**config.mk**
```make
export PLATFORM = asap7
export DESIGN_NAME = apb_regfile_slave
export DESIGN_NICKNAME = d
export VERILOG_FILES = /design/src/rtl/apb_regfile_slave.sv
export SDC_FILE = /design/constraint.sdc
export NUM_CORES = 1
export LEC_CHECK = 0
export BUFFER_PORTS_ARGS = -buffer_cell BUFx2_ASAP7_75t_R
export CAP_MARGIN = 20
export CELL_PAD_IN_SITES_DETAIL_PLACEMENT = 0
export CELL_PAD_IN_SITES_GLOBAL_PLACEMENT = 1
export CORE_MARGIN = 2
export CORE_UTILIZATION = 52
export CORNER = TC
export CTS_BUF_LIST = BUFx4_ASAP7_75t_R
export DETAILED_ROUTE_END_ITERATION = 10
export PLACE_DENSITY = 0.86
export SLEW_MARGIN = 20
export SYNTH_ARGS = -nofsm -noshare
export SYNTH_HDL_FRONTEND = slang
export SYNTH_SLANG_ARGS = --single-unit
```
**constraint.sdc**
```tcl
# times in ps, capacitances in fF
create_clock -name HCLK -period 385 [get_ports HCLK]
set_input_delay 38.5 -clock HCLK [delete_from_list [all_inputs] [get_ports HCLK]]
set_output_delay 38.5 -clock HCLK [all_outputs]
set_load 2 [all_outputs]
```
**src/rtl/apb_regfile_slave.sv**
```systemverilog
// APB completer holding a byte-strobed register file, with a programmable
// number of wait states, a read-only ID word at offset 0 and PSLVERR reporting.

module apb_regfile_byte_lane (
    input  logic       strb,
    input  logic [7:0] old_byte,
    input  logic [7:0] new_byte,
    output logic [7:0] merged
);
    assign merged = strb ? new_byte : old_byte;
endmodule

module apb_regfile_slave #(
    parameter int          NUM_REGS    = 16,
    parameter int          WAIT_STATES = 2,
    parameter logic [31:0] ID_VALUE    = 32'hA9B0_0001
) (
    input  logic        HCLK,
    input  logic        HRSTn,
    input  logic        PSEL,
    input  logic        PENABLE,
    input  logic [31:0] PADDR,
    input  logic        PWRITE,
    input  logic [31:0] PWDATA,
    input  logic [3:0]  PSTRB,
    output logic [31:0] PRDATA,
    output logic        PREADY,
    output logic        PSLVERR
);
    localparam logic [1:0] S_IDLE  = 2'd0;
    localparam logic [1:0] S_WAIT  = 2'd1;
    localparam logic [1:0] S_READY = 2'd2;

    localparam int         IDX_W      = (NUM_REGS > 1) ? $clog2(NUM_REGS) : 1;
    localparam logic [6:0] NUM_REGS_L = 7'(NUM_REGS);
    localparam logic [3:0] WAIT_INIT  = 4'(WAIT_STATES);

    logic [1:0]       state_q, state_d;
    logic [3:0]       cnt_q, cnt_d;
    logic [IDX_W-1:0] idx_q, idx_d;
    logic             write_q, write_d;
    logic             err_q, err_d;
    logic [31:0]      wdata_q, wdata_d;
    logic [3:0]       strb_q, strb_d;
    logic [31:0]      prdata_q, prdata_d;
    logic             pready_q, pready_d;
    logic             pslverr_q, pslverr_d;
    logic [31:0]      regs_q [NUM_REGS];
    logic [31:0]      regs_d [NUM_REGS];

    logic [5:0]       bus_idx;
    logic             setup, setup_err;
    logic             go_ready;
    logic [IDX_W-1:0] src_idx;
    logic             src_err, src_write;
    logic [31:0]      cur_word, merged;
    logic             unused_ok;

    // Upper address bits are decoded by the bridge.
    assign unused_ok = ^PADDR[31:8];

    assign bus_idx   = PADDR[7:2];
    assign setup     = PSEL && !PENABLE;
    assign setup_err = (PADDR[1:0] != 2'b00) ||
                       ({1'b0, bus_idx} >= NUM_REGS_L) ||
                       (PWRITE && (bus_idx == 6'd0));

    // With zero wait states the response is built straight from the live setup
    // phase; otherwise it comes from the values captured at setup.
    assign src_idx   = (state_q == S_IDLE) ? PADDR[IDX_W+1:2] : idx_q;
    assign src_err   = (state_q == S_IDLE) ? setup_err : err_q;
    assign src_write = (state_q == S_IDLE) ? PWRITE : write_q;

    assign cur_word  = regs_q[idx_q];

    for (genvar g = 0; g < 4; g++) begin : g_lane
        apb_regfile_byte_lane u_lane (
            .strb     (strb_q[g]),
            .old_byte (cur_word[8*g +: 8]),
            .new_byte (wdata_q[8*g +: 8]),
            .merged   (merged[8*g +: 8])
        );
    end

    always_comb begin
        state_d   = state_q;
        cnt_d     = cnt_q;
        idx_d     = idx_q;
        write_d   = write_q;
        err_d     = err_q;
        wdata_d   = wdata_q;
        strb_d    = strb_q;
        regs_d    = regs_q;
        go_ready  = 1'b0;

        case (state_q)
            S_IDLE: begin
                if (setup) begin
                    idx_d   = PADDR[IDX_W+1:2];
                    write_d = PWRITE;
                    err_d   = setup_err;
                    wdata_d = PWDATA;
                    strb_d  = PSTRB;
                    cnt_d   = WAIT_INIT;
                    if (WAIT_STATES == 0) begin
                        state_d  = S_READY;
                        go_ready = 1'b1;
                    end else begin
                        state_d = S_WAIT;
                    end
                end
            end
            S_WAIT: begin
                if (!PSEL) begin
                    state_d = S_IDLE;
                end else if (cnt_q <= 4'd1) begin
                    state_d  = S_READY;
                    go_ready = 1'b1;
                end else begin
                    cnt_d = cnt_q - 4'd1;
                end
            end
            S_READY: begin
                state_d = S_IDLE;
                if (write_q && !err_q) begin
                    regs_d[idx_q] = merged;
                end
            end
            default: state_d = S_IDLE;
        endcase

        pready_d  = go_ready;
        pslverr_d = go_ready && src_err;
        prdata_d  = '0;
        if (go_ready && !src_err && !src_write) begin
            prdata_d = (src_idx == '0) ? ID_VALUE : regs_q[src_idx];
        end
    end

    always_ff @(posedge HCLK or negedge HRSTn) begin
        if (!HRSTn) begin
            state_q   <= S_IDLE;
            cnt_q     <= '0;
            idx_q     <= '0;
            write_q   <= 1'b0;
            err_q     <= 1'b0;
            wdata_q   <= '0;
            strb_q    <= '0;
            prdata_q  <= '0;
            pready_q  <= 1'b0;
            pslverr_q <= 1'b0;
            for (int i = 0; i < NUM_REGS; i++) begin
                regs_q[i] <= '0;
            end
        end else begin
            state_q   <= state_d;
            cnt_q     <= cnt_d;
            idx_q     <= idx_d;
            write_q   <= write_d;
            err_q     <= err_d;
            wdata_q   <= wdata_d;
            strb_q    <= strb_d;
            prdata_q  <= prdata_d;
            pready_q  <= pready_d;
            pslverr_q <= pslverr_d;
            for (int i = 0; i < NUM_REGS; i++) begin
                regs_q[i] <= regs_d[i];
            end
        end
    end

    assign PRDATA  = prdata_q;
    assign PREADY  = pready_q;
    assign PSLVERR = pslverr_q;

endmodule

```
**asap7_excerpts/config.mk**
```make
# Excerpt of asap7/config.mk
# The design's config.mk overrides what is set with ?=.
export DONT_USE_CELLS          = *x1p*_ASAP7* *xp*_ASAP7*
export DONT_USE_CELLS          += SDF* ICG*
export MIN_ROUTING_LAYER       ?= M2
export MIN_CLK_ROUTING_LAYER   ?= M4
export MAX_ROUTING_LAYER       ?= M7
```
**asap7_excerpts/tech.lef**
```lef
# Excerpt of asap7/lef/asap7_tech_1x_201209.lef
LAYER M1
  TYPE ROUTING ;
  DIRECTION VERTICAL ;
  PITCH 0.036 ;
  WIDTH 0.018 ;
END M1
LAYER M2
  TYPE ROUTING ;
  DIRECTION HORIZONTAL ;
  WIDTH 0.018 ;
  PITCH 0.045 0.036 ;
END M2
LAYER M3
  TYPE ROUTING ;
  DIRECTION VERTICAL ;
  PITCH 0.036 ;
  WIDTH 0.018 ;
END M3
LAYER M4
  TYPE ROUTING ;
  DIRECTION HORIZONTAL ;
  PITCH 0.048 ;
  WIDTH 0.024 ;
END M4
LAYER M5
  TYPE ROUTING ;
  DIRECTION VERTICAL ;
  PITCH 0.048 ;
  WIDTH 0.024 ;
END M5
LAYER M6
  TYPE ROUTING ;
  DIRECTION HORIZONTAL ;
  PITCH 0.064 ;
  WIDTH 0.032 ;
END M6
LAYER M7
  TYPE ROUTING ;
  DIRECTION VERTICAL ;
  PITCH 0.064 ;
  WIDTH 0.032 ;
  TYPE ROUTING ;
  DIRECTION VERTICAL ;
END M7
# Excerpt of asap7/lef/asap7sc7p5t_28_R_1x_220121a.lef
SITE asap7sc7p5t
  CLASS CORE ;
  SIZE 0.054 BY 0.270 ;
END asap7sc7p5t
```
**asap7_excerpts/setRC.tcl**
```tcl
# Excerpt of asap7/setRC.tcl
# kohm/um and fF/um, for estimates until the routed wires are extracted.
set_layer_rc -layer M2 -resistance 4.62311E-02 -capacitance 1.84542E-01
set_layer_rc -layer M3 -resistance 3.63251E-02 -capacitance 1.53955E-01
set_layer_rc -layer M4 -resistance 2.03083E-02 -capacitance 1.89434E-01
set_layer_rc -layer M5 -resistance 1.93005E-02 -capacitance 1.71593E-01
set_layer_rc -layer M6 -resistance 1.18619E-02 -capacitance 1.76146E-01
set_layer_rc -layer M7 -resistance 1.25311E-02 -capacitance 1.47030E-01
set_wire_rc -signal -resistance 3.23151E-02 -capacitance 1.73323E-01
set_wire_rc -clock -resistance 5.13971E-02 -capacitance 1.44549E-01
```
**asap7_excerpts/cells.lib**
```liberty
/* Parts of the Liberty data used for synthesis and timing (excerpt, values as in the source).
   Cells: for some kinds of gate, the type with the most total area after synthesis of run 1. It
   also covers part of the worst setup path after layout of run 1. Some of that path's arcs have
   their delay table, with only the index points near the path's slews and loads. Units and nominal
   conditions, the same in each file, are given once. Everything else is left out. */
/* asap7/lib/NLDM/asap7sc7p5t_AO_RVT_TT_nldm_211120.lib.gz */
library (asap7sc7p5t_AO_RVT_TT_nldm_211120) {
  delay_model : table_lookup;
  capacitive_load_unit (1,ff);
  leakage_power_unit : "1pW";
  time_unit : "1ps";
  voltage_unit : "1V";
  nom_temperature : 25;
  nom_voltage : 0.7;
  operating_conditions (PVT_0P7V_25C) {
    process : 1;
    temperature : 25;
    voltage : 0.7;
  }
  lu_table_template (delay_template_7x7_x1) {
    variable_1 : input_net_transition;
    variable_2 : total_output_net_capacitance;
  }
  cell (AO21x1_ASAP7_75t_R) {
    area : 0.08748;
    leakage_power () {
      value : 121.333;
    }
    pin (Y) {
      direction : output;
      function : "(A1 * A2) + (B)";
      timing () {
        related_pin : "A2";
        timing_sense : positive_unate;
        timing_type : combinational;
        cell_rise (delay_template_7x7_x1) {
          index_1 ("20, 40, 80");
          index_2 ("0.72, 1.44");
          values ( \
            "21.2231, 24.5057", \
            "25.2341, 28.6033", \
            "30.7877, 34.2057" \
          );
        }
      }
    }
    pin (A1) {
      direction : input;
      capacitance : 0.556025;
      rise_capacitance : 0.556025;
      fall_capacitance : 0.547479;
    }
    pin (A2) {
      direction : input;
      capacitance : 0.57002;
      rise_capacitance : 0.57002;
      fall_capacitance : 0.56961;
    }
    pin (B) {
      direction : input;
      capacitance : 0.570737;
      rise_capacitance : 0.56451;
      fall_capacitance : 0.570737;
    }
  }
}
/* asap7/lib/NLDM/asap7sc7p5t_INVBUF_RVT_TT_nldm_220122.lib.gz */
library (asap7sc7p5t_INVBUF_RVT_TT_nldm_211120) {
  lu_table_template (delay_template_7x7_x1) {
    variable_1 : input_net_transition;
    variable_2 : total_output_net_capacitance;
  }
  cell (BUFx6f_ASAP7_75t_R) {
    area : 0.1458;
    pin (Y) {
      direction : output;
      function : "A";
      timing () {
        related_pin : "A";
        timing_sense : positive_unate;
        timing_type : combinational;
        cell_fall (delay_template_7x7_x1) {
          index_1 ("20, 40, 80");
          index_2 ("11.52, 23.04, 46.08, 92.16");
          values ( \
            "27.2467, 33.9522, 46.7578, 72.028", \
            "33.501, 40.2615, 53.0502, 78.4474", \
            "42.1747, 49.1103, 61.9839, 87.2891" \
          );
        }
      }
    }
    pin (A) {
      direction : input;
      capacitance : 1.20287;
      rise_capacitance : 1.20169;
      fall_capacitance : 1.20287;
    }
  }
}
/* asap7/lib/NLDM/asap7sc7p5t_OA_RVT_TT_nldm_211120.lib.gz */
library (asap7sc7p5t_OA_RVT_TT_nldm_211120) {
  lu_table_template (delay_template_7x7_x1) {
    variable_1 : input_net_transition;
    variable_2 : total_output_net_capacitance;
  }
  cell (OA31x2_ASAP7_75t_R) {
    area : 0.2187;
    pin (Y) {
      direction : output;
      function : "(A1 * B1) + (A2 * B1) + (A3 * B1)";
      timing () {
        related_pin : "A2";
        timing_sense : positive_unate;
        timing_type : combinational;
        cell_rise (delay_template_7x7_x1) {
          index_1 ("5, 10, 20");
          index_2 ("5.76, 11.52, 23.04");
          values ( \
            "36.5484, 48.5606, 71.6299", \
            "38.0123, 50.0268, 73.1005", \
            "41.0801, 53.0934, 76.1798" \
          );
        }
      }
    }
    pin (A1) {
      direction : input;
      capacitance : 0.881756;
      rise_capacitance : 0.865563;
      fall_capacitance : 0.881756;
    }
    pin (A2) {
      direction : input;
      capacitance : 0.886317;
      rise_capacitance : 0.871746;
      fall_capacitance : 0.886317;
    }
    pin (A3) {
      direction : input;
      capacitance : 1.06364;
      rise_capacitance : 1.06364;
      fall_capacitance : 1.06217;
    }
    pin (B1) {
      direction : input;
      capacitance : 0.5018;
      rise_capacitance : 0.5018;
      fall_capacitance : 0.494049;
    }
  }
}
/* asap7/lib/NLDM/asap7sc7p5t_SEQ_RVT_TT_nldm_220123.lib */
library (asap7sc7p5t_SEQ_RVT_TT_nldm_220123) {
  lu_table_template (delay_template_7x7) {
    variable_1 : input_net_transition;
    variable_2 : total_output_net_capacitance;
  }
  cell (DFFASRHQNx1_ASAP7_75t_R) {
    area : 0.37908;
    leakage_power () {
      value : 288.555;
    }
    pin (QN) {
      direction : output;
      function : "IQN";
      timing () {
        related_pin : "CLK";
        timing_sense : non_unate;
        timing_type : rising_edge;
        cell_fall (delay_template_7x7) {
          index_1 ("5, 10, 20, 40");
          index_2 ("1.44, 2.88");
          values ( \
            "58.133, 67.2161", \
            "59.8579, 68.9454", \
            "63.2169, 72.3062", \
            "68.8819, 77.9739" \
          );
        }
      }
    }
    pin (CLK) {
      direction : input;
      capacitance : 0.462899;
      rise_capacitance : 0.462899;
      fall_capacitance : 0.461096;
    }
    pin (D) {
      direction : input;
      capacitance : 0.561679;
      rise_capacitance : 0.561679;
      fall_capacitance : 0.558755;
    }
    pin (RESETN) {
      direction : input;
      capacitance : 0.73979;
      rise_capacitance : 0.73979;
      fall_capacitance : 0.737324;
    }
    pin (SETN) {
      direction : input;
      capacitance : 1.07945;
      rise_capacitance : 1.07724;
      fall_capacitance : 1.07945;
    }
    ff (IQN,IQNN) {
      clear : "!SETN";
      clocked_on : "CLK";
      next_state : "!D";
      preset : "!RESETN";
    }
  }
}
/* asap7/lib/NLDM/asap7sc7p5t_SIMPLE_RVT_TT_nldm_211120.lib.gz */
library (asap7sc7p5t_SIMPLE_RVT_TT_nldm_211120) {
  lu_table_template (delay_template_7x7_x1) {
    variable_1 : input_net_transition;
    variable_2 : total_output_net_capacitance;
  }
  cell (AND3x1_ASAP7_75t_R) {
    area : 0.08748;
    pin (Y) {
      direction : output;
      function : "(A * B * C)";
      timing () {
        related_pin : "B";
        timing_sense : positive_unate;
        timing_type : combinational;
        cell_rise (delay_template_7x7_x1) {
          index_1 ("10, 20");
          index_2 ("0.72, 1.44, 2.88");
          values ( \
            "24.1001, 27.8392, 34.2918", \
            "26.3619, 30.0796, 36.5231" \
          );
        }
      }
    }
    pin (A) {
      direction : input;
      capacitance : 0.589755;
      rise_capacitance : 0.589102;
      fall_capacitance : 0.589755;
    }
    pin (B) {
      direction : input;
      capacitance : 0.553015;
      rise_capacitance : 0.553015;
      fall_capacitance : 0.541101;
    }
    pin (C) {
      direction : input;
      capacitance : 0.55229;
      rise_capacitance : 0.55229;
      fall_capacitance : 0.539277;
    }
  }
  cell (NOR2x1_ASAP7_75t_R) {
    area : 0.08748;
    leakage_power () {
      value : 82.0628;
    }
    pin (Y) {
      direction : output;
      function : "(!A * !B)";
    }
    pin (A) {
      direction : input;
      capacitance : 1.00136;
      rise_capacitance : 0.963743;
      fall_capacitance : 1.00136;
    }
    pin (B) {
      direction : input;
      capacitance : 1.01718;
      rise_capacitance : 1.01718;
      fall_capacitance : 1.01471;
    }
  }
  cell (OR3x1_ASAP7_75t_R) {
    area : 0.08748;
    pin (Y) {
      direction : output;
      function : "(A) + (B) + (C)";
      timing () {
        related_pin : "C";
        timing_sense : positive_unate;
        timing_type : combinational;
        cell_rise (delay_template_7x7_x1) {
          index_1 ("10, 20, 40");
          index_2 ("0.72, 1.44, 2.88");
          values ( \
            "16.0139, 19.159, 25.0419", \
            "19.1532, 22.2542, 28.1275", \
            "23.645, 26.787, 32.7036" \
          );
        }
      }
    }
    pin (A) {
      direction : input;
      capacitance : 0.591509;
      rise_capacitance : 0.591509;
      fall_capacitance : 0.589412;
    }
    pin (B) {
      direction : input;
      capacitance : 0.553062;
      rise_capacitance : 0.541743;
      fall_capacitance : 0.553062;
    }
    pin (C) {
      direction : input;
      capacitance : 0.553348;
      rise_capacitance : 0.540973;
      fall_capacitance : 0.553348;
    }
  }
}
```
# After elaboration in Yosys (flattened, before gate mapping)
# Cells that the tools add are included.
totals:
  reg_bits: 594
classes:
  n_addsub: 1
  n_lt_le_gt_ge: 5
  n_eq_ne: 6
  n_mux: 29
  n_bitwise: 2
  n_reduce_logical: 22
ops:
  columns: ["op", "n"]
  rows:
  - ["512-bit bitwise mux", 1]
  - ["32-bit binary-select mux with 4-bit select", 2]
  - ["32-bit 2-to-1 mux", 7]
  - ["32-bit demux with 4-bit select", 1]
  - ["8-bit 2-to-1 mux", 4]
  - ["4-bit 2-to-1 mux", 4]
  - ["5-bit >= comparator (second input constant)", 2]
  - ["4-bit NOT with 5-bit output", 2]
  - ["4-bit case mux with 2 select lines", 1]
  - ["1-bit logical AND", 7]
  - ["6-bit by 5-bit >= comparator with 1-bit output (second input constant)", 1]
  - ["6-bit logical NOT", 1]
  - ["2-bit 2-to-1 mux", 3]
  - ["2-bit != test (second input constant)", 3]
  - ["2-bit AND reduction", 3]
  - ["5-bit by 1-bit less-than comparator with 1-bit output (second input constant)", 1]
  - ["1-bit 2-to-1 mux", 5]
  - ["4-bit by 1-bit less-or-equal comparator with 1-bit output (second input constant)", 1]
  - ["1-bit logical NOT", 4]
  - ["4-bit logical NOT", 1]
  - ["2-bit case mux with 2 select lines", 1]
  - ["4-bit AND reduction", 1]
  - ["2-bit nonzero test", 2]
  - ["4-bit by 1-bit subtractor with 4-bit output (second input constant)", 1]
  - ["other kinds (5)", 6]

# Depth between registers and ports, before layout
# Gate-level depths: netlist of run 1.
depth:
  word_depth: 8
  mapped_depth: 10

# Hierarchy
# From an unflattened synthesis of run 1, not the netlist that was laid out.
hier_totals:
  cells_unflattened: 4043
  hier_area_um2: 529.531
by_module_without_submodules:
  columns: ["module", "n_inst", "cells_each", "area_per_inst_um2"]
  rows:
  - ["apb_regfile_slave", 1, 3975, 523.232]
  - ["apb_regfile_byte_lane", 4, 17, 1.575]

# Least setup slack after synthesis of run 1
# Ideal clock, no wire load.
synth_path:
  path_kind: "flip-flop to flip-flop"
  start: "register state_q[1]"
  end: "register prdata_q[12] (netlist: PRDATA[12])"
  setup_time_ps: 28.5
  t_arrival_ps: 319.7
  required_ps: 356.5
  slack_ps: 36.8
  path_stages_with_launch: 10
  cell_sequence: "DFFASRHQNx1 BUFx12f AOI21x1 BUFx6f OR4x1 BUFx6f OA222x2 OA211x2 OR3x1 AOI21x1"
synth_between:
  elab_chain_len: 8
  word_cells_on_any_way: 17
  classes_between: "eq/ne (1); mux (9); bitwise (1); reduce/logical (6)"
synth_lines:
  columns: ["element", "line", "text"]
  rows:
  - ["start, declared", "38", "logic [1:0] state_q, state_d;"]
  - ["start signal, assigned", "156", "state_q <= state_d;"]
  - ["2-bit logical NOT", "70, 71, 72", null]
  - ["4-bit 2-to-1 mux", "70", "assign src_idx = (state_q == S_IDLE) ? PADDR[IDX_W+1:2] : idx_q;"]
  - ["4-bit NOT with 5-bit output (not written as such)", "136", "prdata_d = (src_idx == '0) ? ID_VALUE : regs_q[src_idx];"]
  - ["32-bit binary-select mux with 4-bit select", "136", null]
  - ["32-bit 2-to-1 mux (not written as such) (2 in a row)", "136", null]
  - ["32-bit 2-to-1 mux", "136", null]
  - ["32-bit 2-to-1 mux (*)", "135", "if (go_ready && !src_err && !src_write) begin"]
  - ["via prdata_d[12]", "45", "logic [31:0] prdata_q, prdata_d;"]
  - ["end signal, assigned", "163", "prdata_q <= prdata_d;"]
  - ["end, declared", "45", null]
# Mark *: on every way through the listed nets, which the timed path passes. The rest lies on a longest branch. The select of a mux whose other input is x is not followed.
# A chain may end at the register's enable or synchronous reset.

# Final worst setup path of run 1
layout_path:
  start: "register idx_q[1]"
  end: "register regs_q[496] (netlist name)"
layout_between:
  elab_chain_len: 6
  word_cells_on_any_way: 11
  classes_between: "order compare (2); mux (7); bitwise (1); reduce/logical (1)"
layout_lines:
  columns: ["element", "line", "text"]
  rows:
  - ["start, declared", "40", "logic [IDX_W-1:0] idx_q, idx_d;"]
  - ["start signal, assigned", "158", "idx_q <= idx_d;"]
  - ["4-bit NOT with 5-bit output (not written as such) (*)", "74, 126", null]
  - ["5-bit >= comparator (not written as such), or another cell as far along", "126", "regs_d[idx_q] = merged;"]
  - ["1-bit logical AND (not written as such) / 32-bit 2-to-1 mux (equally long branches)", "126, 74", null]
  - ["32-bit 2-to-1 mux, on equally long branches", "126, 74", null]
  - ["32-bit demux with 4-bit select / 8-bit 2-to-1 mux (equally long branches)", "126, 10", null]
  - ["512-bit bitwise mux (*)", "126", null]
  - ["end signal, assigned by index", "167", "regs_q[i] <= regs_d[i];"]
  - ["end, declared", "48", "logic [31:0] regs_q [NUM_REGS];"]
# Every way passes the cells marked *; elsewhere a longest branch is shown, timed or not. The select of a mux whose other input is x is not followed.

# Use of the excerpt's cells after synthesis of run 1
synth_cells_by_type:
  columns: ["lib_cell", "n", "area_um2"]
  rows:
  - ["DFFASRHQNx1", 594, 225.174]
  - ["AO21x1", 857, 74.970]
  - ["NOR2x1", 548, 47.939]
  - ["AND3x1", 200, 17.496]
  - ["OR3x1", 107, 9.360]
  - ["OA31x2", 32, 6.998]
  - ["BUFx6f", 8, 1.166]
  - ["types not in the excerpt (31)", 1546, 138.772]
  - ["all cells", 3892, 521.877]

# Cell delays on the worst setup path of the routed design of run 1
# With extracted wires. A load is pins plus wire; the timer also models wire resistance, so a delay can differ from the table's value at that load.
layout_launch:
  path_kind: "flip-flop to flip-flop"
  launch_clock_arrival_ps: 116.9
layout_arcs:
  columns: ["lib_cell", "pins", "edge_in_out", "input_wire_delay_ps", "input_transition_ps", "fanout", "load_cap_fF", "cell_delay_ps", "out_arrival_ps"]
  rows:
  - ["DFFASRHQNx1", "CLK -> QN", "rise -> fall", 0.0, 19.3, 2, 2.55, 69.9, 186.8]
  - ["BUFx6f", "A -> Y", "fall -> fall", 0.1, 36.2, 9, 14.66, 33.3, 220.2]
  - ["BUFx6f", "A -> Y", "fall -> fall", 2.1, 24.3, 57, 48.45, 30.7, 253.0]
  - ["NAND2x1", "A -> Y", "fall -> rise", 35.0, 122.7, 1, 0.46, 32.8, 320.7]
  - ["OA211x2", "B -> Y", "rise -> rise", 0.0, 32.1, 1, 0.91, 31.9, 352.6]
  - ["OR3x1", "C -> Y", "rise -> rise", 0.1, 15.2, 1, 1.35, 20.3, 373.1]
  - ["AND3x1", "B -> Y", "rise -> rise", 0.2, 16.6, 1, 1.00, 27.0, 400.3]
  - ["OA31x2", "A2 -> Y", "rise -> rise", 0.1, 16.3, 16, 12.68, 51.8, 452.2]
  - ["AO21x1", "A2 -> Y", "rise -> rise", 4.5, 67.7, 1, 0.62, 28.6, 485.2]
layout_path_end:
  t_arrival_ps: 485.3
  required_ps: 478.0
  slack_ps: -7.2

==> flow_summary.toml, run 1 <==
[status]
status = "finished, violations left"
violations = "setup timing"

[timing]
finalHoldViolCount = 0
slew_violations = 0
hold_ws_ps = 7.46
fin_crit_sh_pct = 102
relSlewSlack_pct = 0.554
fin_ws_ps = -7.23
fin_crit_ps = 392
timing.fmax_mhz = 2550
finalClockSkew_ps = 9.72
finalSetupViolations = 91
worst_slew_pin_slew_ps = 318

[final_layout]
drive_gt1_share_pct = 23.1
regArea_um2 = 225
final_core_util_pct = 59.0
stdcell_count = 5011
diodes = 0
nets = 4718
n_fill_cell = 5231
multi_input_area_um2 = 255
syn_to_final_growth_pct = 11.8

[power_and_ir_drop]
combPwrFrac_pct = 49.7
p_per_area_nw_per_um2 = 8830
p_leak_uw = 0.439
switching_share_pct = 43.5
p_clk_share_pct = 27.8
switchingPower_uw = 2240
sequentialPowerShare_pct = 22.6
internal_power_uw = 2910
ir_drop_mv = 5.20

[detailed_routing]
routed_wl_um = 14600
drt-initial-drc-count = 1305
antenna_left = 0
route.detailed.drc = 0
first_pass_iters = 6
routedWlPerCell_um = 2.92
vias = 41200
vias_per_cell = 8.23

[global_routing]
grtUsageTotal_pct = 13.3
first_global_vias = 34800
grt_max_degree = 114
gr-total-overflow = 0
grt_pass1_wl_um = 21200

[yosys]
syn_area_per_cell_um2 = 0.134
synthCells = 3892
synth_commonest_cells = "857 x AO21x1, 594 x DFFASRHQNx1, 548 x NOR2x1"
seq_area_frac_synth_pct = 43.1
ys_top_cells_by_area = "DFFASRHQNx1 43%, AO21x1 14%, NOR2x1 9.2%, OA211x2 5.3%, NAND2x1 4.5%"
yosysMostFrequentCell = "AO21x1"
netlist_area_um2 = 522
synthArstFlopShare_pct = 100
synth-seq-cells = 594
synth_top_area_share_pct = 43.1
ys_warn_count = 1
synth_top_area_cell = "DFFASRHQNx1"
ys_types = 38
synth-main-ff-cell = "DFFASRHQNx1"

[place]
dp_cells = 4614
hpwl_um = 8340
place_congestion = 0.586
dp_slack_ps = 11.8
port_buffers = 82

[clocking]
h-tree-depth = 3
cts_tree = "built"
numCtsBuffers = 107
cts.clk_slew.worst_paths_ps = 19
cts-root-buf = "BUFx4"
cts_max_path_buffers = 3
worstSkewPairLatency_ps = 117
cts.sinks = 594

[critical_path]
r2r-end = "regs_q[496]"
critPathMaxFanout = 57
startpoint_type = "flop"
critPathArrivalTime_ps = 485
r2r_start = "idx_q[1]"
r2r_slack_ps = -7
required_ps = 478
rr_worst_depth = 8
cp-end-kind = "flop"
worstSetupPathType = "reg -> reg"

[job]
cap_violations = 0

[die]
row_count = 116
start_util_pct = 52.7
die-height_um = 35.7
fp.dieW_um = 35.7
pin_count = 107
core_area_um2 = 989
die-area_um2 = 1270

[hold_path]
hold_path_class = "in -> async"
[metrics by stage]
step	TNS (ps)	total power (uW)	area [um^2]
2_1_floorplan	0	3250	548
3_3_place_gp	0	3610	550
3_5_place_dp	0	3620	550
4_1_cts	0	5080	581
5_1_grt	-0.0370	5310	584
6_report	-250	5160	584
[power groups by stage]
stage / clock (uW) / combinational, uW / sequential, uW
floorplan: 0 / 2080 / 1170
global placement: 0 / 2420 / 1190
detailed placement: 0 / 2420 / 1190
CTS: 1430 / 2490 / 1160
global route: 1500 / 2640 / 1170
finish: 1430 / 2560 / 1160
[layer usage]
metal  share of wire (%)  routed length (um)  global-route usage (%)  vias to the layer above
M1                     -                   -                       -                    14300
M6                 0.014                   2                       0                        0
M5                   2.0                 289                    1.93                        2
M3                    48                6960                    26.4                     3771
M2                    33                4780                    32.3                    22800
M7                     0                   0                       0                        -
M4                    18                2610                    4.51                      315
[cells in the final DEF (no fill, tap or decap), types with 36 or more instances in the layout]
cell type / synthesis / final
BUFx6f: 8 / 53
OAI21x1: 36 / 36
AND2x2: 46 / 46
BUFx2: 285 / 288
AO21x1: 857 / 856
OA21x2: 83 / 83
AO32x1: 49 / 49
OA31x2: 32 / 37
BUFx3: 66 / 69
INVx1: 270 / 268
AND3x1: 200 / 200
BUFx4: 0 / 158
TIEHIx1: 1 / 594
NAND2x1: 271 / 271
DFFASRHQNx1: 594 / 594
OA211x2: 238 / 238
OR3x1: 107 / 107
NOR2x1: 548 / 548
[timing repair]
action / in CTS / in global routing
endpoints found under the hold margin: 546 / 19
resized for setup: 0 / 2
setup buffers: 0 / 1
hold buffers: 188 / 19
setup endpoints to repair: 0 / 74
[worst max-delay path, cell delays in order, from the launching register on]
cell and delay, ps:
DFFASRHQNx1 70, BUFx6f 33, BUFx6f 31, NAND2x1 33, OA211x2 32, OR3x1 20
AND3x1 27, OA31x2 52, AO21x1 29
[state kept, by name, indices dropped and copies added (netlist names)]
signal   cells
regs_q     512
PRDATA      32
wdata_q     32
cnt_q        4
idx_q        4
strb_q       4
state_q      2
PREADY       1
PSLVERR      1
err_q        1
write_q      1
[cells by family after synthesis]
logic type / share of synthesized area, %
AOI/OAI and AO/OA: 27.9
xor gates and xnor gates: 0.0615
buffers and inverters: 8.14
DFF: 43.1
other: 0.00838
and+or+nand+nor: 20.7
[cell type report]
type | count | share of cell area [%]
Timing Repair Buffer | 426 | 6.65
Clock inverter | 27 | 0.272
Tie cell | 594 | 4.45
Multi-Input combinational cell | 2649 | 43.8
Tap cell | 291 | 1.45
Inverter | 273 | 2.07
Sequential cell | 594 | 38.6
Clock buffer | 157 | 2.75
[worst max-delay path by stage]
stage	startpoint	to	slack, ps	cells past startpoint
detailed placement	state_q[0]	PRDATA[24]	12	9
global placement	state_q[0]	PRDATA[24]	17	9
global route	state_q[1]	PRDATA[24]	-0.04	8
finish	idx_q[1]	regs_q[496]	-7	8
CTS	state_q[0]	PRDATA[19]	3	9
floorplan	state_q[1]	PRDATA[12]	37	9
(Power assumes the default switching activity.)
==> inputs of run 2 (changes only) <==
--- a/config.mk
+++ b/config.mk
@@ -14,6 +14,7 @@
 export CORNER = TC
 export CTS_BUF_LIST = BUFx4_ASAP7_75t_R
 export DETAILED_ROUTE_END_ITERATION = 10
+export GPL_TIMING_DRIVEN = 0
 export PLACE_DENSITY = 0.86
 export SLEW_MARGIN = 20
 export SYNTH_ARGS = -nofsm -noshare
==> run 2 against run 1 <==
The run still ends with setup timing unresolved. Routed wire length grew 29%. Final cell count grew 6.1%. Setup slack lost 8.5 ps. Clock skew grew 0.71 ps. Hold slack gained 4.2 ps. Combinational power grew 26%. Sequential share of layout area shrank 1.8 points. Via count grew 11%. Count of clock-buffer cells in the layout shrank 9. Global-route usage grew 3.7 points. First-iteration DRC count grew 32%. Clock power is essentially flat. Highest routed layer is now M7.
==> flow_summary.toml, run 2 (same netlist as run 1, synthesis figures left out) <==
[place]
port_buffers = 82
place_area_um2 = 566
dp_cells = 4867
hpwl_um = 13400
place_congestion = 0.665

[clocking]
h-tree-depth = 3
cts-root-buf = "BUFx4"
cts_max_path_buffers = 3
worstSkewPairLatency_ps = 122
numCtsBuffers = 106
cts_tree = "built"
cts.sinks = 594
cts.clk_slew.worst_paths_ps = 19

[timing]
slew_violations = 0
finalSetupViolations = 288
fin_crit_ps = 401
timing.fmax_mhz = 2500
rsz0062_at_grt = "true"
fin_ws_ps = -15.7
worst_slew_pin_slew_ps = 224
finalHoldViolCount = 0
fin_crit_sh_pct = 104
relSlewSlack_pct = 30.2
finalClockSkew_ps = 10.4

[final_layout]
multi_input_area_um2 = 255
mostFrequentLayoutCell = "AO21x1"
nets = 5031
drive_gt1_share_pct = 27.9
largest_reg_flops = 512
syn_to_final_growth_pct = 17.3
final_core_util_pct = 61.9
stdcell_count = 5319
n_fill_cell = 5464
diodes = 0
regArea_um2 = 225
top_register = "regs_q"
final_cell_mix = "855 x AO21x1, 594 x DFFASRHQNx1, 594 x TIEHIx1"
fin_area_um2 = 612

[die]
core_area_um2 = 989
die-area_um2 = 1270
pin_count = 107
fp.dieW_um = 35.7
start_util_pct = 52.7
row_count = 116
die-height_um = 35.7

[power_and_ir_drop]
internal_power_uw = 3150
p_leak_uw = 0.481
ir_drop_mv = 4.08
p_total_uw = 5790
switchingPower_uw = 2640
sequentialPowerShare_pct = 19.8
switching_share_pct = 45.5
p_clk_share_pct = 24.4
p_per_area_nw_per_um2 = 9460
combPwrFrac_pct = 55.8

[detailed_routing]
drt-initial-drc-count = 1725
routedWlPerCell_um = 3.54
routed_wl_um = 18800
first_pass_iters = 6
vias_per_cell = 8.59
route.detailed.drc = 0
antenna_left = 0
vias = 45700

[critical_path]
required_ps = 480
r2r_slack_ps = -16
r2r-end = "PRDATA[28]"
critPathArrivalTime_ps = 495
cp-end-kind = "flop"
r2r_start = "idx_q[1]"
critPathMaxFanout = 10
rr_worst_depth = 9
worstSetupPathType = "reg -> reg"
startpoint_type = "flop"

[job]
cap_violations = 0

[status]
violations = "setup timing"
status = "finished, violations left"

[global_routing]
first_global_vias = 37200
gr-total-overflow = 0
grtUsageTotal_pct = 17.0
grt_max_degree = 83
grt_pass1_wl_um = 25700

[hold_path]
hold_path_class = "in -> async"
## run 2: layout make-up
class	instances	area share, %
buffer	377	5.96
clock buffer	148	2.47
clock inverter	30	0.298
inverter	273	1.97
multi-input combinational	2644	41.6
sequential	594	36.8
tap	291	1.39
tie	594	4.25
timing repair buffer	368	5.27
## run 2: stage by stage
step | setup slack (ps) | setup TNS [ps] | hold slack [ps]
after floorplan | 36.8 | 0 | 17.3
after global placement | -821 | -454435 | 63.4
after detailed placement | -40.0 | -8154 | 63.3
after CTS | -6.22 | -93.0 | 0.671
after global routing | -13.3 | -1498 | 1.72
final | -15.7 | -1678 | 11.7
## run 2: worst max-delay path by stage
stage               depth (start not counted)  slack [ps]     endpoint       start
floorplan                                   9          37   PRDATA[12]  state_q[1]
global placement                            1        -821  regs_q[101]       HRSTn
detailed placement                          9         -40   PRDATA[11]    idx_q[0]
CTS                                         9          -6  regs_q[296]    idx_q[0]
global route                                9         -13  regs_q[374]    idx_q[1]
finish                                      9         -16   PRDATA[28]    idx_q[1]
## run 2: routing by layer
| metal | vias to the layer above | wire length [um] | GRT usage [%] | share of wire (%) |
|---|---|---|---|---|
| M7 | - | 17 | 0.122 | 0.090 |
| M6 | 10 | 72 | 0.0383 | 0.38 |
| M5 | 59 | 719 | 4.35 | 3.8 |
| M4 | 693 | 4040 | 10.0 | 21 |
| M3 | 5222 | 8440 | 31.7 | 45 |
| M2 | 24800 | 5560 | 38.2 | 30 |
| M1 | 14900 | - | - | - |
## run 2: timing repair
action / 4_1_cts / 5_1_grt
hold buffers: 209 / 2
setup buffers: 33 / 27
gates cloned: 1 / 5
pin swaps: 30 / 29
hold endpoints to repair: 237 / 2
endpoints found under the setup margin: 422 / 334
## run 2: worst max-delay path, stage by stage (launching register included)
cell,delay (ps)
DFFASRHQNx1,69
BUFx6f,29
BUFx6f,27
AOI21x1,16
OR4x2,64
BUFx6f,32
OA222x2,32
OA211x2,39
OR3x1,39
AOI21x1,19
## run 2: power by group through the flow
stage	sequential (uW)	combinational, uW	clock [uW]
global placement	1180	2750	0
detailed placement	1180	2770	0
CTS	1150	3000	1400
global route	1150	3260	1470
finish	1150	3230	1410
floorplan	1170	2080	0
==> inputs of run 3 (changes only) <==
--- a/config.mk
+++ b/config.mk
@@ -14,8 +14,7 @@
 export CORNER = TC
 export CTS_BUF_LIST = BUFx4_ASAP7_75t_R
 export DETAILED_ROUTE_END_ITERATION = 10
-export GPL_TIMING_DRIVEN = 0
-export PLACE_DENSITY = 0.86
+export PLACE_DENSITY = 0.95
 export SLEW_MARGIN = 20
 export SYNTH_ARGS = -nofsm -noshare
 export SYNTH_HDL_FRONTEND = slang
==> run 3 against run 2 <==
The run still ends with setup timing unresolved. Final cell count is 6.1% lower. Combinational power is 20% lower. Clock power hardly changed. Routed wire length is 25% lower. Count of clock-buffer cells in the layout is 2 lower. Via count is 9.9% lower. Final area is 4.4% lower. Hold slack worse by 2.9 ps. Power is 11% lower. Setup slack worse by 3.5 ps.
==> flow_summary.toml, run 3 (same netlist as run 1, synthesis figures left out) <==
[timing]
fin_ws_ps = -19.2
fin_crit_ps = 404
relSlewSlack_pct = 27.6
worst_slew_pin_slew_ps = 232
finalHoldViolCount = 0
slew_violations = 0
timing.fmax_mhz = 2470
finalClockSkew_ps = 11.1
fin_crit_sh_pct = 105
rsz0062_at_grt = "true"
finalSetupViolations = 59

[detailed_routing]
routed_wl_um = 14200
route.detailed.drc = 0
routedWlPerCell_um = 2.83
antenna_left = 0
first_pass_iters = 6
vias = 41200
drt-initial-drc-count = 1522
vias_per_cell = 8.25

[critical_path]
r2r-end = "PRDATA[23]"
crit_family = "compound AO/OA/AOI/OAI gates"
required_ps = 481
slowest_stage = "DFFASRHQNx1"
r2r_slack_ps = -19
cpPeakStageDelay_ps = 70
startpoint_type = "flop"
worstSetupStartpoint = "idx_q[0]"
cp-end-kind = "flop"
critPathArrivalTime_ps = 501
worstSetupPathType = "reg -> reg"
cp_num_buf_inv = 2
crit_chain = "BUFx6f, AO21x2, BUFx24, AND3x1, AO21x1, AO22x1, AOI221x1, AO211x2"
r2r_start = "idx_q[0]"
rr_worst_depth = 8
critPathMaxFanout = 104

[place]
port_buffers = 82
dp_slack_ps = 12.5
hpwl_um = 8200
place_congestion = 0.588

[power_and_ir_drop]
ir_drop_mv = 5.24
p_total_uw = 5150
p_per_area_nw_per_um2 = 8790
p_leak_uw = 0.444

[clocking]
cts_max_path_buffers = 3
h-tree-depth = 3
cts_tree = "built"
cts.sinks = 594
worstSkewPairLatency_ps = 119
cts-root-buf = "BUFx4"
cts.clk_slew.worst_paths_ps = 19
numCtsBuffers = 103

[final_layout]
largest_reg_flops = 512
nets = 4708
drive_gt1_share_pct = 22.8
diodes = 0
mostFrequentLayoutCell = "AO21x1"
top_register = "regs_q"
syn_to_final_growth_pct = 12.2
final_cell_mix = "856 x AO21x1, 594 x DFFASRHQNx1, 594 x TIEHIx1"
n_fill_cell = 4959

[status]
violations = "setup timing"
status = "finished, violations left"

[global_routing]
grt_pass1_wl_um = 20500
first_global_vias = 34700
grt_max_degree = 134
grtUsageTotal_pct = 12.7
gr-total-overflow = 0

[die]
pin_count = 107
start_util_pct = 52.7
die-height_um = 35.7
row_count = 116
fp.dieW_um = 35.7
core_area_um2 = 989
die-area_um2 = 1270

[hold_path]
holdPathEnd = "wdata_q[23]"
hp-start = "PWDATA[23]"
hold-path-cell-count = 6
hold_path_class = "in -> reg"

[job]
cap_violations = 0
## run 3: cell count changes in the layout (fill, tap and decap cells not counted), moves of 10 or more
cell / delta
BUFx10: +12
OA31x2: +10
BUFx2: -193
BUFx3: -97
BUFx6f: +28
BUFx4f: -62
BUFx12f: -11
## run 3: final cells by class
class | instances | area (um^2) | share of cell area [%]
Timing Repair Buffer | 415 | 40.4 | 6.90
Tap cell | 291 | 8.49 | 1.45
Inverter | 273 | 12.0 | 2.06
Clock buffer | 146 | 14.9 | 2.55
Tie cell | 594 | 26.0 | 4.44
Multi-Input combinational cell | 2654 | 257 | 43.8
Sequential cell | 594 | 225 | 38.5
Clock inverter | 27 | 1.75 | 0.299
## run 3: how the worst max path moves through the flow
stage | depth (start not counted) | to | slack, ps
after global routing | 8 | PRDATA[23] | -10
after global placement | 9 | regs_q[478] | 15
final | 8 | PRDATA[23] | -19
after CTS | 9 | PRDATA[3] | 0.2
after detailed placement | 9 | PRDATA[3] | 13
after floorplan | 9 | PRDATA[12] | 37
## run 3: power by group
group	total, uW	internal (uW)	switching [uW]	leakage [uW]
combinational	2600	1110	1500	0.340
sequential	1160	1100	57.0	0.0845
clock	1380	688	695	0.0191
total	5150	2900	2250	0.444
## run 3: worst register-to-register path, stage delays in order (launching register included)
cell	delay [ps]
DFFASRHQNx1	70
BUFx6f	30
AO21x2	48
BUFx24	40
AND3x1	94
AO21x1	22
AO22x1	27
AOI221x1	17
AO211x2	34
## run 3: repair_timing
action                                  in CTS  in global routing
setup buffers                                0                  1
hold endpoints to repair                   431                 14
endpoints found under the setup margin       0                221
hold buffers                               171                 14
resized for setup                            0                  6
## run 3: metal layers
metal / wire length (um) / vias to the layer above / GRT usage [%]
M7: 1 / - / 0
M6: 8 / 2 / 0
M5: 283 / 11 / 1.96
M4: 2810 / 315 / 4.60
M3: 6750 / 4205 / 25.5
M2: 4300 / 22400 / 30.3
M1: - / 14300 / -
## run 3: through the flow
step | hold slack (ps) | setup TNS [ps] | util, % | instance area, um^2 | cells
5_1_grt | 0.0200 | -58.6 | 59.2 | 585 | 4994
3_3_place_gp | 49.8 | 0 | 55.8 | 552 | 4624
2_1_floorplan | 17.3 | 0 | - | 548 | 4485
3_5_place_dp | 50.0 | 0 | 55.8 | 552 | 4624
4_1_cts | 0.0142 | 0 | 58.7 | 581 | 4968
6_report | 8.77 | -272 | 59.2 | 585 | 4994
